**config.mk**
```make
export PLATFORM = ihp-sg13g2
export DESIGN_NAME = bf_jump_unit
export DESIGN_NICKNAME = d
export VERILOG_FILES = /design/src/rtl/bf_pkg.sv /design/src/rtl/bf_loop_stack.sv /design/src/rtl/bf_jump_unit.sv
export SDC_FILE = /design/constraint.sdc
export NUM_CORES = 1
export LEC_CHECK = 0
export ABC_AREA = 1
export BUFFER_PORTS_ARGS = -buffer_cell sg13g2_buf_2
export CORE_UTILIZATION = 30
export DETAILED_ROUTE_END_ITERATION = 8
export HOLD_SLACK_MARGIN = 0.08
export PLACE_DENSITY_LB_ADDON = 0.1
export SETUP_SLACK_MARGIN = 0.05
export SLEW_MARGIN = 20
export SYNTH_ARGS = -nofsm -noshare
export SYNTH_HDL_FRONTEND = slang
export SYNTH_SLANG_ARGS = --single-unit
```
**constraint.sdc**
```tcl
create_clock -name clk -period 6.7 [get_ports clk]
set_input_delay 1.34 -clock clk [delete_from_list [all_inputs] [get_ports clk]]
set_output_delay 1.34 -clock clk [all_outputs]
set_load 0.02 [all_outputs]
```
**src/rtl/bf_pkg.sv**
```systemverilog
// Shared opcode constants and controller state encoding for the BF core.
package bf_pkg;

  localparam logic [7:0] OP_LOOP_OPEN  = 8'h5B;  // '['
  localparam logic [7:0] OP_LOOP_CLOSE = 8'h5D;  // ']'

  typedef enum logic [1:0] {
    ST_RUN  = 2'd0,
    ST_SKIP = 2'd1,
    ST_ERR  = 2'd2
  } bf_state_e;

endpackage

```
**src/rtl/bf_loop_stack.sv**
```systemverilog
// LIFO of loop-open addresses. One operation per cycle; the caller
// guarantees push never hits a full stack and pop never hits an empty one.
module bf_loop_stack #(
  parameter int ADDR_W      = 16,
  parameter int STACK_DEPTH = 16
) (
  input  logic              clk,
  input  logic              rst_n,
  input  logic              push,
  input  logic              pop,
  input  logic [ADDR_W-1:0] push_data,
  output logic [ADDR_W-1:0] top,
  output logic              empty,
  output logic              full
);
  localparam int PTR_W = $clog2(STACK_DEPTH);

  logic [ADDR_W-1:0] mem [STACK_DEPTH];
  logic [PTR_W:0]    count;
  logic [PTR_W-1:0]  wr_idx;
  logic [PTR_W-1:0]  top_idx;

  // count==STACK_DEPTH wraps the low bits to 0, so top_idx still lands on the last entry
  assign wr_idx  = count[PTR_W-1:0];
  assign top_idx = wr_idx - PTR_W'(1);
  assign top     = mem[top_idx];
  assign empty   = (count == '0);
  assign full    = (count == (PTR_W+1)'(STACK_DEPTH));

  // occupancy counter; reset empties the stack without clearing storage
  always_ff @(posedge clk) begin
    if (!rst_n)            count <= '0;
    else if (push && !full) count <= count + 1'b1;
    else if (pop && !empty) count <= count - 1'b1;
  end

  // entry storage, written only on push
  always_ff @(posedge clk) begin
    if (push && !full) mem[wr_idx] <= push_data;
  end

endmodule

```
**src/rtl/bf_jump_unit.sv**
```systemverilog
// Bracket/jump controller: decides when the IP advances or jumps, tracks
// open loops on a stack, and forward-skips loop bodies entered with a zero cell.
module bf_jump_unit
  import bf_pkg::*;
#(
  parameter int ADDR_W      = 16,
  parameter int STACK_DEPTH = 16,
  parameter int SKIP_W      = 8
) (
  input  logic              clk,
  input  logic              rst_n,
  input  logic              instr_valid,
  input  logic [7:0]        instr,
  input  logic [ADDR_W-1:0] ip,
  input  logic              cell_zero,
  input  logic              op_done,
  output logic              update_ip,
  output logic              jmp,
  output logic [ADDR_W-1:0] jmp_target,
  output logic              skipping,
  output logic              err_overflow,
  output logic              err_underflow
);

  bf_state_e         state, state_nxt;
  logic [SKIP_W-1:0] depth, depth_nxt;
  logic              push, pop, ovf_set, unf_set;
  logic [ADDR_W-1:0] top;
  logic              stk_empty, stk_full;

  bf_loop_stack #(.ADDR_W(ADDR_W), .STACK_DEPTH(STACK_DEPTH)) u_stack (
    .clk       (clk),
    .rst_n     (rst_n),
    .push      (push),
    .pop       (pop),
    .push_data (ip),
    .top       (top),
    .empty     (stk_empty),
    .full      (stk_full)
  );

  // next-state / strobe decode; everything is held off while reset is asserted
  always_comb begin
    state_nxt = state;
    depth_nxt = depth;
    update_ip = 1'b0;
    jmp       = 1'b0;
    push      = 1'b0;
    pop       = 1'b0;
    ovf_set   = 1'b0;
    unf_set   = 1'b0;
    if (rst_n && instr_valid) begin
      unique case (state)
        ST_RUN: begin
          if (instr == OP_LOOP_OPEN) begin
            if (cell_zero) begin
              update_ip = 1'b1;
              depth_nxt = SKIP_W'(1);
              state_nxt = ST_SKIP;
            end else if (!stk_full) begin
              push      = 1'b1;
              update_ip = 1'b1;
            end else begin
              ovf_set   = 1'b1;
              state_nxt = ST_ERR;
            end
          end else if (instr == OP_LOOP_CLOSE) begin
            if (stk_empty) begin
              unf_set   = 1'b1;
              state_nxt = ST_ERR;
            end else if (cell_zero) begin
              pop       = 1'b1;
              update_ip = 1'b1;
            end else begin
              update_ip = 1'b1;
              jmp       = 1'b1;
            end
          end else begin
            update_ip = op_done;
          end
        end
        ST_SKIP: begin
          update_ip = 1'b1;
          if (instr == OP_LOOP_OPEN) begin
            if (depth == '1) begin
              update_ip = 1'b0;
              ovf_set   = 1'b1;
              state_nxt = ST_ERR;
            end else begin
              depth_nxt = depth + 1'b1;
            end
          end else if (instr == OP_LOOP_CLOSE) begin
            depth_nxt = depth - 1'b1;
            if (depth == SKIP_W'(1)) state_nxt = ST_RUN;
          end
        end
        default: ;  // ST_ERR: frozen until reset
      endcase
    end
  end

  // jump back to the instruction just after the matching '['
  assign jmp_target = jmp ? top + ADDR_W'(1) : '0;
  assign skipping   = rst_n && (state == ST_SKIP);

  // controller state, skip depth and sticky error flags
  always_ff @(posedge clk) begin
    if (!rst_n) begin
      state         <= ST_RUN;
      depth         <= '0;
      err_overflow  <= 1'b0;
      err_underflow <= 1'b0;
    end else begin
      state <= state_nxt;
      depth <= depth_nxt;
      if (ovf_set) err_overflow  <= 1'b1;
      if (unf_set) err_underflow <= 1'b1;
    end
  end

endmodule

```
# After elaboration in Yosys (flattened, before gate mapping)
# Memory sizes are Yosys's and may differ from the RTL's.
# Index checks and enable logic that the tools add are counted.
# word_totals
output_inout_bits	21
mem_count	1
wordCells	97
ram_bits	256
regBits	17
# op_classes
n_mux	58
n_reduce_logical	12
addsub	6
eq_ne	15
# memory_table
memory	words	word_bits	rd	rd_clocked_by_memory_dff	write_ports	line_no	rtl
u_stack.mem	16	16	1	0	1	bf_loop_stack.sv:18	logic [ADDR_W-1:0] mem [STACK_DEPTH];
# ops
operator	count
$mux 8	5
$mux 1	37
$mux 2	9
$add 16x1->16 const B	1
$eq 8x7->1 const B	2
$mux 16	1
$pmux 8 s2	1
$ne 3x3->1 const B	5
$mux 5	2
$add 8x1->8 const B	1
$eq 8x1->1 const B	1
$eq 8x8->1 const B	1
$reduce_and 8->1	1
$sub 8x1->8 const B	1
$reduce_and 6->1	1
$add 5x1->5 const B	1
$eq 5x5->1 const B	1
$logic_not 5->1	1
$sub 5x1->5 const B	1
$logic_and 1x1->1	4
$ne 2x2->1 const B	2
$ne 4x4->1 const B	1
$pmux 1 s2	2
$pmux 2 s2	1
6 further kinds	8

# Depth between registers and ports, before layout
# Gate-level depths: netlist of the first run.
# logic_depth
depth_word	9
ltp_mapped	18

# Cells and area by module
# Synthesis of the first run repeated with hierarchy kept, for this count alone.
# unflattened
cells_unflattened	1410
hier_area_um2	23625.8
# modules_own_cells
module	area_per_inst_um2	seq_area_each_um2	n_inst	cells_per_inst
bf_loop_stack	21506.7	12786.1	1	1211
bf_jump_unit	2119.1	587.9	1	199

# Worst setup path before layout of the first run
# No wires, ideal clock.
# synth_timing
kind	in2out
start	in rst_n
end	out jmp_target[12]
cell_stages	10
path_slack_ns	2.982
t_required_ns	5.360
t_arrival_ns	2.378
path_buffers	2
path_cell_list	buf_1 -> nand2_1 -> nor2_1 -> inv_1 -> nor2_1 -> nand2_1 -> buf_1 -> inv_1 -> nand2_1 -> a21oi_1
# synth_via
elab_chain_cells	3
# synth_lines
item	line_no	rtl
start, declared	bf_jump_unit.sv:11	input logic rst_n,
$logic_and 1x1->1	bf_jump_unit.sv:52	if (rst_n && instr_valid) begin
$mux 1	bf_jump_unit.sv:52	
named net jmp	bf_jump_unit.sv:18	output logic jmp,
$mux 16	bf_jump_unit.sv:103	assign jmp_target = jmp ? top + ADDR_W'(1) : '0;
end, declared	bf_jump_unit.sv:19	output logic [ADDR_W-1:0] jmp_target,
# The timed path passes the listed nets, and every way through them passes these cells.

# Final worst setup path of the first run
# layout_timing
start	reg u_stack.count[0]
end	out jmp_target[15]
# layout_via
elab_chain_cells	7
word_cells_on_any_way	10
# layout_lines
item	line_no	rtl
start, declared	bf_loop_stack.sv:19	logic [PTR_W:0] count;
start signal, assigned	bf_loop_stack.sv:33	else if (push && !full) count <= count + 1'b1;
start signal, assigned	bf_loop_stack.sv:34	else if (pop && !empty) count <= count - 1'b1;
parallel branches: the longest is 6 deep, another holds $mem_v2 16x16	-	
$mux 16 (*)	bf_jump_unit.sv:103	
# Every way passes the cells marked *.

==> results.sh, run 1 <==
export IMPL_status="finished clean"
export IMPL_syn_area_per_cell_um2=16.0
export IMPL_synth_compound_area_share_pct=17.2
export IMPL_cts_tree="built"
export IMPL_grt_max_degree=9
export IMPL_synth_area_leader_cell="dfrbpq_1"
export IMPL_htree_levels=3
export IMPL_irDropWorstVdd_mv=2.73
export IMPL_grt_pass1_vias=11330
export IMPL_metal4_length_um=797
export IMPL_fin_worst_skew_ns=0.00643
export IMPL_hpwl_mm=43.4
export IMPL_synthSimpleGateAreaFrac_pct=19.8
export IMPL_port_buffers=49
export IMPL_chipHeight_um=314
export IMPL_crit_required_ns=5.36
export IMPL_drv_fanout=0
export IMPL_cts_made_buffers=44
export IMPL_hold_depth=2
export IMPL_final_max_slew_viol_count=0
export IMPL_fin_crit_ns=4.66
export IMPL_drive_above_1_share_pct=5.97
export IMPL_place_inst=1825
export IMPL_ctsLongestPathBuffers=3
export IMPL_p_switching_w=0.000577
export IMPL_final_period_utilization_pct=69.6
export IMPL_drt_first_pass_iters=4
export IMPL_fp_coreArea_um2=76800
export IMPL_diodes=0
export IMPL_place_gp_congestion=0.455
export IMPL_grt_use_total_pct=7.61
export IMPL_hold_buffers=0
export IMPL_total_power_w=0.00388
export IMPL_final_util_pct=36.8
export IMPL_clockPowerShare_pct=41.8
export IMPL_pwr_density_cell_nw_per_um2=137
export IMPL_grt_overflow_total=0
export IMPL_synth_top_area_share_pct=57.3
export IMPL_tns_ns=0
export IMPL_pin_count=50
export IMPL_viasPerCell=5.81
export IMPL_synth_comb_area_leader="simple AND/OR/NAND/NOR gates"
export IMPL_area_growth_pct=21.1
export IMPL_synth_common_cells="382 x nand2_1, 279 x o21ai_1, 273 x dfrbpq_1, 104 x a22oi_1, 93 x nand3_1"
export IMPL_synth_area_leaders="dfrbpq_1 57%, nand2_1 12%, o21ai_1 11%"
export IMPL_worstPathArrival_ns=3.32
export IMPL_dieArea_um2=98500
export IMPL_wl_metal2_mm=29.4
export IMPL_whs_ns=0.283
export IMPL_p_sw_share_pct=14.9
export IMPL_power_leakage_nw=3130
export IMPL_clock_latency_ns=0.27
export IMPL_tightest_slew_ns=0.421
export IMPL_crit_path_max_fanout=8
export IMPL_fin_nets=1900
export IMPL_r2r_cells=15
export IMPL_cts_sinks=273
export IMPL_internal_power_w=0.00330
export IMPL_relSlewSlack_pct=83.2
export IMPL_postSynthCellCount=1458
export IMPL_syn_area_um2=23300
export IMPL_clock_root_buffer="buf_16"
export IMPL_wl_metal3_mm=27.2
export IMPL_ant_nets=0
export IMPL_ys_warn_count=1
export IMPL_cts_resized=0
export IMPL_synth_cell_type_count=31
export IMPL_min_path_type="flip-flop to flip-flop"
export IMPL_setup_viol_count_final=0
export IMPL_combPwrFrac_pct=1.3
export IMPL_ys_flop_type="dfrbpq_1"
export IMPL_std_cell_rows=73
export IMPL_rsz0062_at_grt="no"
export IMPL_die_w_um=314
export IMPL_synth_most_common_cell="nand2_1"
export IMPL_worst_setup_path_type="flip-flop to output pin"
export IMPL_grt_pass1_wl_mm=84.8
export IMPL_final_cells=1876
export IMPL_totalWireLength_mm=57.3
export IMPL_wire_per_inst_um=30.6
export IMPL_ys_seq_area_share_pct=57.3
export IMPL_path_clk_slew_ns=0.02
export IMPL_hold_violations=0
export IMPL_seq_power_share_pct=56.9
export IMPL_worst_setup_path_start_kind="flip-flop"
export IMPL_nWellTaps=0
export IMPL_cp_end_kind="output pin"
export IMPL_synth_xor_area_share_pct=0.187
export IMPL_fillers=5029
export IMPL_drtIter0Drc=456
export IMPL_synthMuxAreaShare_pct=0
export IMPL_cap_violations=0
export IMPL_initial_utilization_pct=30.4
export IMPL_drc_errors=0
export IMPL_antenna_found_initial=0
export IMPL_fmax_ghz=0.214
export IMPL_ys_seq_elements=273
export IMPL_vias=10898
export IMPL_cts_setup_buffers=0
## per-stage QoR
stage          area, um^2  setup slack [ns]
6_report            28300              2.04
5_1_grt             28300              1.64
4_1_cts             28300              1.98
3_5_place_dp        26000              2.32
3_3_place_gp        26000              2.34
2_1_floorplan       25300              2.98
## sequential cells by signal, indices dropped and copies added (netlist names)
register and flops:
err_underflow 1, state 2, u_stack.mem 256, err_overflow 1
depth 8, u_stack.count 5
## worst max-delay path, cell delays in order, from the launching register on
cell and delay (ns):
dfrbpq_1 0.23, buf_1 0.16, nor2_2 0.21, buf_1 0.27, buf_1 0.28, a22oi_1 0.14
nand3_1 0.10, nor2b_1 0.14, nor2_1 0.13, nor3_2 0.24, nand4_1 0.24, nor3_2 0.21
nand4_1 0.21, nor3_2 0.15, nand2_2 0.08, nand2b_1 0.05, nor2b_1 0.10, buf_2 0.11
## final cells by class
cell class              count  area, um^2  share of cell area [%]
clock buffers              50        2270                    8.03
clock inverters             1        5.44                  0.0193
inverters                  69         390                    1.38
multi-input cells        1008        8680                    30.7
flip-flops and latches    273       13400                    47.3
tie cells                 273        1980                    7.01
repair buffers            202        1550                    5.50
## worst paths after layout
path                                                    start  slack (ns)                           end
worst max-delay path            u_stack.count[0]$_SDFFE_PN0P_        2.04                jmp_target[15]
worst min-delay path               err_underflow$_SDFFE_PN0P_        0.28    err_underflow$_SDFFE_PN0P_
worst max register to register  u_stack.count[0]$_SDFFE_PN0P_        3.87  u_stack.mem[14][4]$_DFFE_PP_
worst min register to register     err_underflow$_SDFFE_PN0P_        0.28    err_underflow$_SDFFE_PN0P_
## power groups by stage
stage,Sequential (W),Combinational (W),Clock (W)
global route,0.00221,0.0000600,0.00170
global placement,0.00223,0.0000508,0
floorplan,0.00223,0.0000318,0
detailed placement,0.00223,0.0000506,0
CTS,0.00221,0.0000508,0.00164
finish,0.00221,0.0000519,0.00162
## cell usage in the layout (no fill, tap or decap)
master and instances:
a21o_1 3, a21oi_1 32, a221oi_1 2, a22oi_1 104, and2_1 4, and3_1 4
buf_1 153, buf_16 50, buf_2 49, dfrbpq_1 273, inv_1 66, inv_2 2
inv_4 2, nand2_1 382, nand2_2 4, nand2b_1 8, nand3_1 93, nand3b_1 2
nand4_1 6, nor2_1 42, nor2_2 1, nor2b_1 15, nor3_1 17, nor3_2 3
nor4_1 2, nor4_2 1, o21ai_1 279, or2_1 1, tiehi 273, xnor2_1 3
## per-layer routing
layer	up-vias	track usage, %	share of wire [%]
Metal3	83	13.1	47
Metal5	-	0	0
Metal2	5076	17.7	51
Metal4	0	0	1.4
Metal1	5739	-	-
## kinds of logic (layout without fill, tap and decap cells)
| kind of cell | Yosys count | count (layout) |
|---|---|---|
| AND/OR/NAND/NOR | 585 | 585 |
| AO/OA/AOI/OAI | 420 | 420 |
| flip-flops | 273 | 273 |
| buffers and inverters | 176 | 322 |
| XOR/XNOR | 3 | 3 |
| other | 1 | 273 |
Note: power is estimated with default switching activity, not from simulation.
==> run 2: changes to the inputs <==
Clock period 6.7 ns to 4.2 ns, I/O delays scaled along.
==> run 2 against run 1 <==
- clock power increased by 60%
- hold slack got worse by 0.0030 ns
- clock skew about the same
- sequential share of layout area decreased by 0.17 points
- critical endpoint unchanged
- total power increased by 60%
- register-to-register slack got worse by 2.3 ns
- clock-buffer cell count unchanged
- sequential power increased by 60%
- core utilization increased by 0.13 points
- non-clock buffer count increased by 9
- via count about the same
- wire length decreased by 0.14%
==> results.sh, run 2 (synthesized netlist as in run 1, its figures left out) <==
export IMPL_grt_overflow_total=0
export IMPL_r2r_cells=13
export IMPL_chipHeight_um=314
export IMPL_fp_coreArea_um2=76800
export IMPL_min_path_type="flip-flop to flip-flop"
export IMPL_setup_viol_count_final=0
export IMPL_tns_ns=0
export IMPL_top_regs="u_stack.mem: 256 flops, depth: 8 flops, u_stack.count: 5 flops"
export IMPL_port_buffers=49
export IMPL_crit_buf_inv=5
export IMPL_irDropWorstVdd_mv=4.71
export IMPL_initial_utilization_pct=30.4
export IMPL_totalWireLength_mm=57.2
export IMPL_nWellTaps=0
export IMPL_placed_area_um2=26000
export IMPL_largest_reg_flops=256
export IMPL_clock_latency_ns=0.27
export IMPL_final_period_utilization_pct=91.8
export IMPL_final_util_pct=36.9
export IMPL_grt_pass1_wl_mm=84.0
export IMPL_worstPathArrival_ns=3.02
export IMPL_hold_violations=0
export IMPL_relSlewSlack_pct=76.6
export IMPL_drive_above_1_share_pct=6.84
export IMPL_worstReg2RegEnd="u_stack.mem[13][10]$_DFFE_PP_"
export IMPL_ant_nets=0
export IMPL_final_cells=1885
export IMPL_cts_sinks=273
export IMPL_final_area_um2=28400
export IMPL_cp_cell_sequence="buf_1 > inv_1 > nor2_2 > buf_2 > nand2_1 > nand2_1 > nor2b_1 > nand2_1 > nand3_1 > nand2_2 > nand2_2 > nor3_2 > nand4_1 > buf_2 > nor3_2 > nand4_1 > nor3_2 > nand2_2 > nand2b_1 > nor2b_1 > buf_2"
export IMPL_drv_fanout=0
export IMPL_drt_first_pass_iters=5
export IMPL_fillers=5003
export IMPL_top_register="u_stack.mem"
export IMPL_tightest_slew_ns=0.586
export IMPL_crit_family="simple AND/OR/NAND/NOR gates"
export IMPL_cp_end_kind="output pin"
export IMPL_worst_setup_path_type="flip-flop to output pin"
export IMPL_viasPerCell=5.78
export IMPL_path_depth=21
export IMPL_cts_tree="built"
export IMPL_rsz0062_at_grt="no"
export IMPL_pwr_density_cell_nw_per_um2=219
export IMPL_antenna_found_initial=0
export IMPL_fin_crit_ns=3.86
export IMPL_clock_root_buffer="buf_16"
export IMPL_pin_count=50
export IMPL_place_gp_congestion=0.457
export IMPL_grt_pass1_vias=11295
export IMPL_cpPeakStageDelay_ns=0.24
export IMPL_endpoint="jmp_target[15]"
export IMPL_grt_use_total_pct=7.59
export IMPL_power_leakage_nw=3130
export IMPL_path_clk_slew_ns=0.03
export IMPL_fmax_ghz=0.259
export IMPL_dieArea_um2=98500
export IMPL_cts_made_buffers=44
export IMPL_worst_setup_path_start_kind="flip-flop"
export IMPL_total_power_w=0.00621
export IMPL_hpwl_mm=43.5
export IMPL_place_inst=1832
export IMPL_final_max_slew_viol_count=0
export IMPL_std_cell_rows=73
export IMPL_layout_cells_most_common="nand2_1"
export IMPL_drc_errors=0
export IMPL_diodes=0
export IMPL_cap_violations=0
export IMPL_regToRegSetupSlack_ns=1.62
export IMPL_wire_per_inst_um=30.4
export IMPL_grt_max_degree=9
export IMPL_fin_worst_skew_ns=0.00633
export IMPL_die_w_um=314
export IMPL_ctsLongestPathBuffers=3
export IMPL_final_cell_mix="381 x nand2_1, 279 x o21ai_1, 273 x dfrbpq_1, 273 x tiehi, 148 x buf_1"
export IMPL_crit_start="u_stack.count[1]$_SDFFE_PN0P_"
export IMPL_fin_nets=1909
export IMPL_timing_rr_start="u_stack.count[0]$_SDFFE_PN0P_"
export IMPL_crit_path_max_fanout=8
export IMPL_htree_levels=3
export IMPL_critPathSlowestCell="dfrbpq_1"
export IMPL_drtIter0Drc=400
export IMPL_crit_required_ns=3.36
export IMPL_status="finished clean"
export IMPL_vias=10904
export IMPL_area_growth_pct=21.6
## run 2: worst min path at each step
stage                                               end  slack, ns                           from  cells past startpoint
final                        err_underflow$_SDFFE_PN0P_       0.28     err_underflow$_SDFFE_PN0P_                      2
after global routing      u_stack.mem[12][12]$_DFFE_PP_       0.30  u_stack.mem[12][12]$_DFFE_PP_                      2
after CTS                    err_underflow$_SDFFE_PN0P_       0.29     err_underflow$_SDFFE_PN0P_                      2
after detailed placement     err_underflow$_SDFFE_PN0P_       0.28     err_underflow$_SDFFE_PN0P_                      2
after global placement     u_stack.mem[4][12]$_DFFE_PP_       0.28   u_stack.mem[4][12]$_DFFE_PP_                      2
after floorplan             u_stack.mem[0][2]$_DFFE_PP_       0.27    u_stack.mem[0][2]$_DFFE_PP_                      2
## run 2: report_power, final
group / switching (W) / internal, W
registers: 0.000000897 / 0.00353
logic: 0.0000669 / 0.0000150
clock network: 0.000864 / 0.00173
total: 0.000932 / 0.00527
## run 2: what timing repair did
item | in CTS | in global routing
setup buffers | 0 | 2
setup endpoints to repair | 0 | 5
gates resized for setup | 0 | 7
hold buffers | 0 | 0
## run 2: layout make-up
type | instances | area [um^2] | area share (%)
clock buffer | 50 | 2270 | 8.00
tie | 273 | 1980 | 6.99
timing repair buffer | 211 | 1650 | 5.80
inverter | 69 | 390 | 1.38
multi-input combinational | 1008 | 8690 | 30.7
clock inverter | 1 | 5.44 | 0.0192
sequential | 273 | 13400 | 47.2
## run 2: stage by stage
stage	hold WS [ns]	worst slack, ns
6_report	0.280	0.344
5_1_grt	0.299	0.0276
4_1_cts	0.286	0.0529
3_5_place_dp	0.278	0.401
3_3_place_gp	0.277	0.429
2_1_floorplan	0.268	1.44
## run 2: metal layers
metal | global-route usage, % | vias to the layer above | wire length [um] | share of wire [%]
Metal3 | 13.1 | 98 | 27300 | 48
Metal4 | 0 | 0 | 624 | 1.1
Metal5 | 0 | - | 0 | 0
Metal1 | - | 5762 | - | -
Metal2 | 17.6 | 5044 | 29300 | 51
## run 2: tightest hold or removal path, delay by kind of cell (launching register included)
kind,cells,cell delay [ns]
flip-flops,1,0.17
AO/OA/AOI/OAI,1,0.04
AND/OR/NAND/NOR,1,0.03
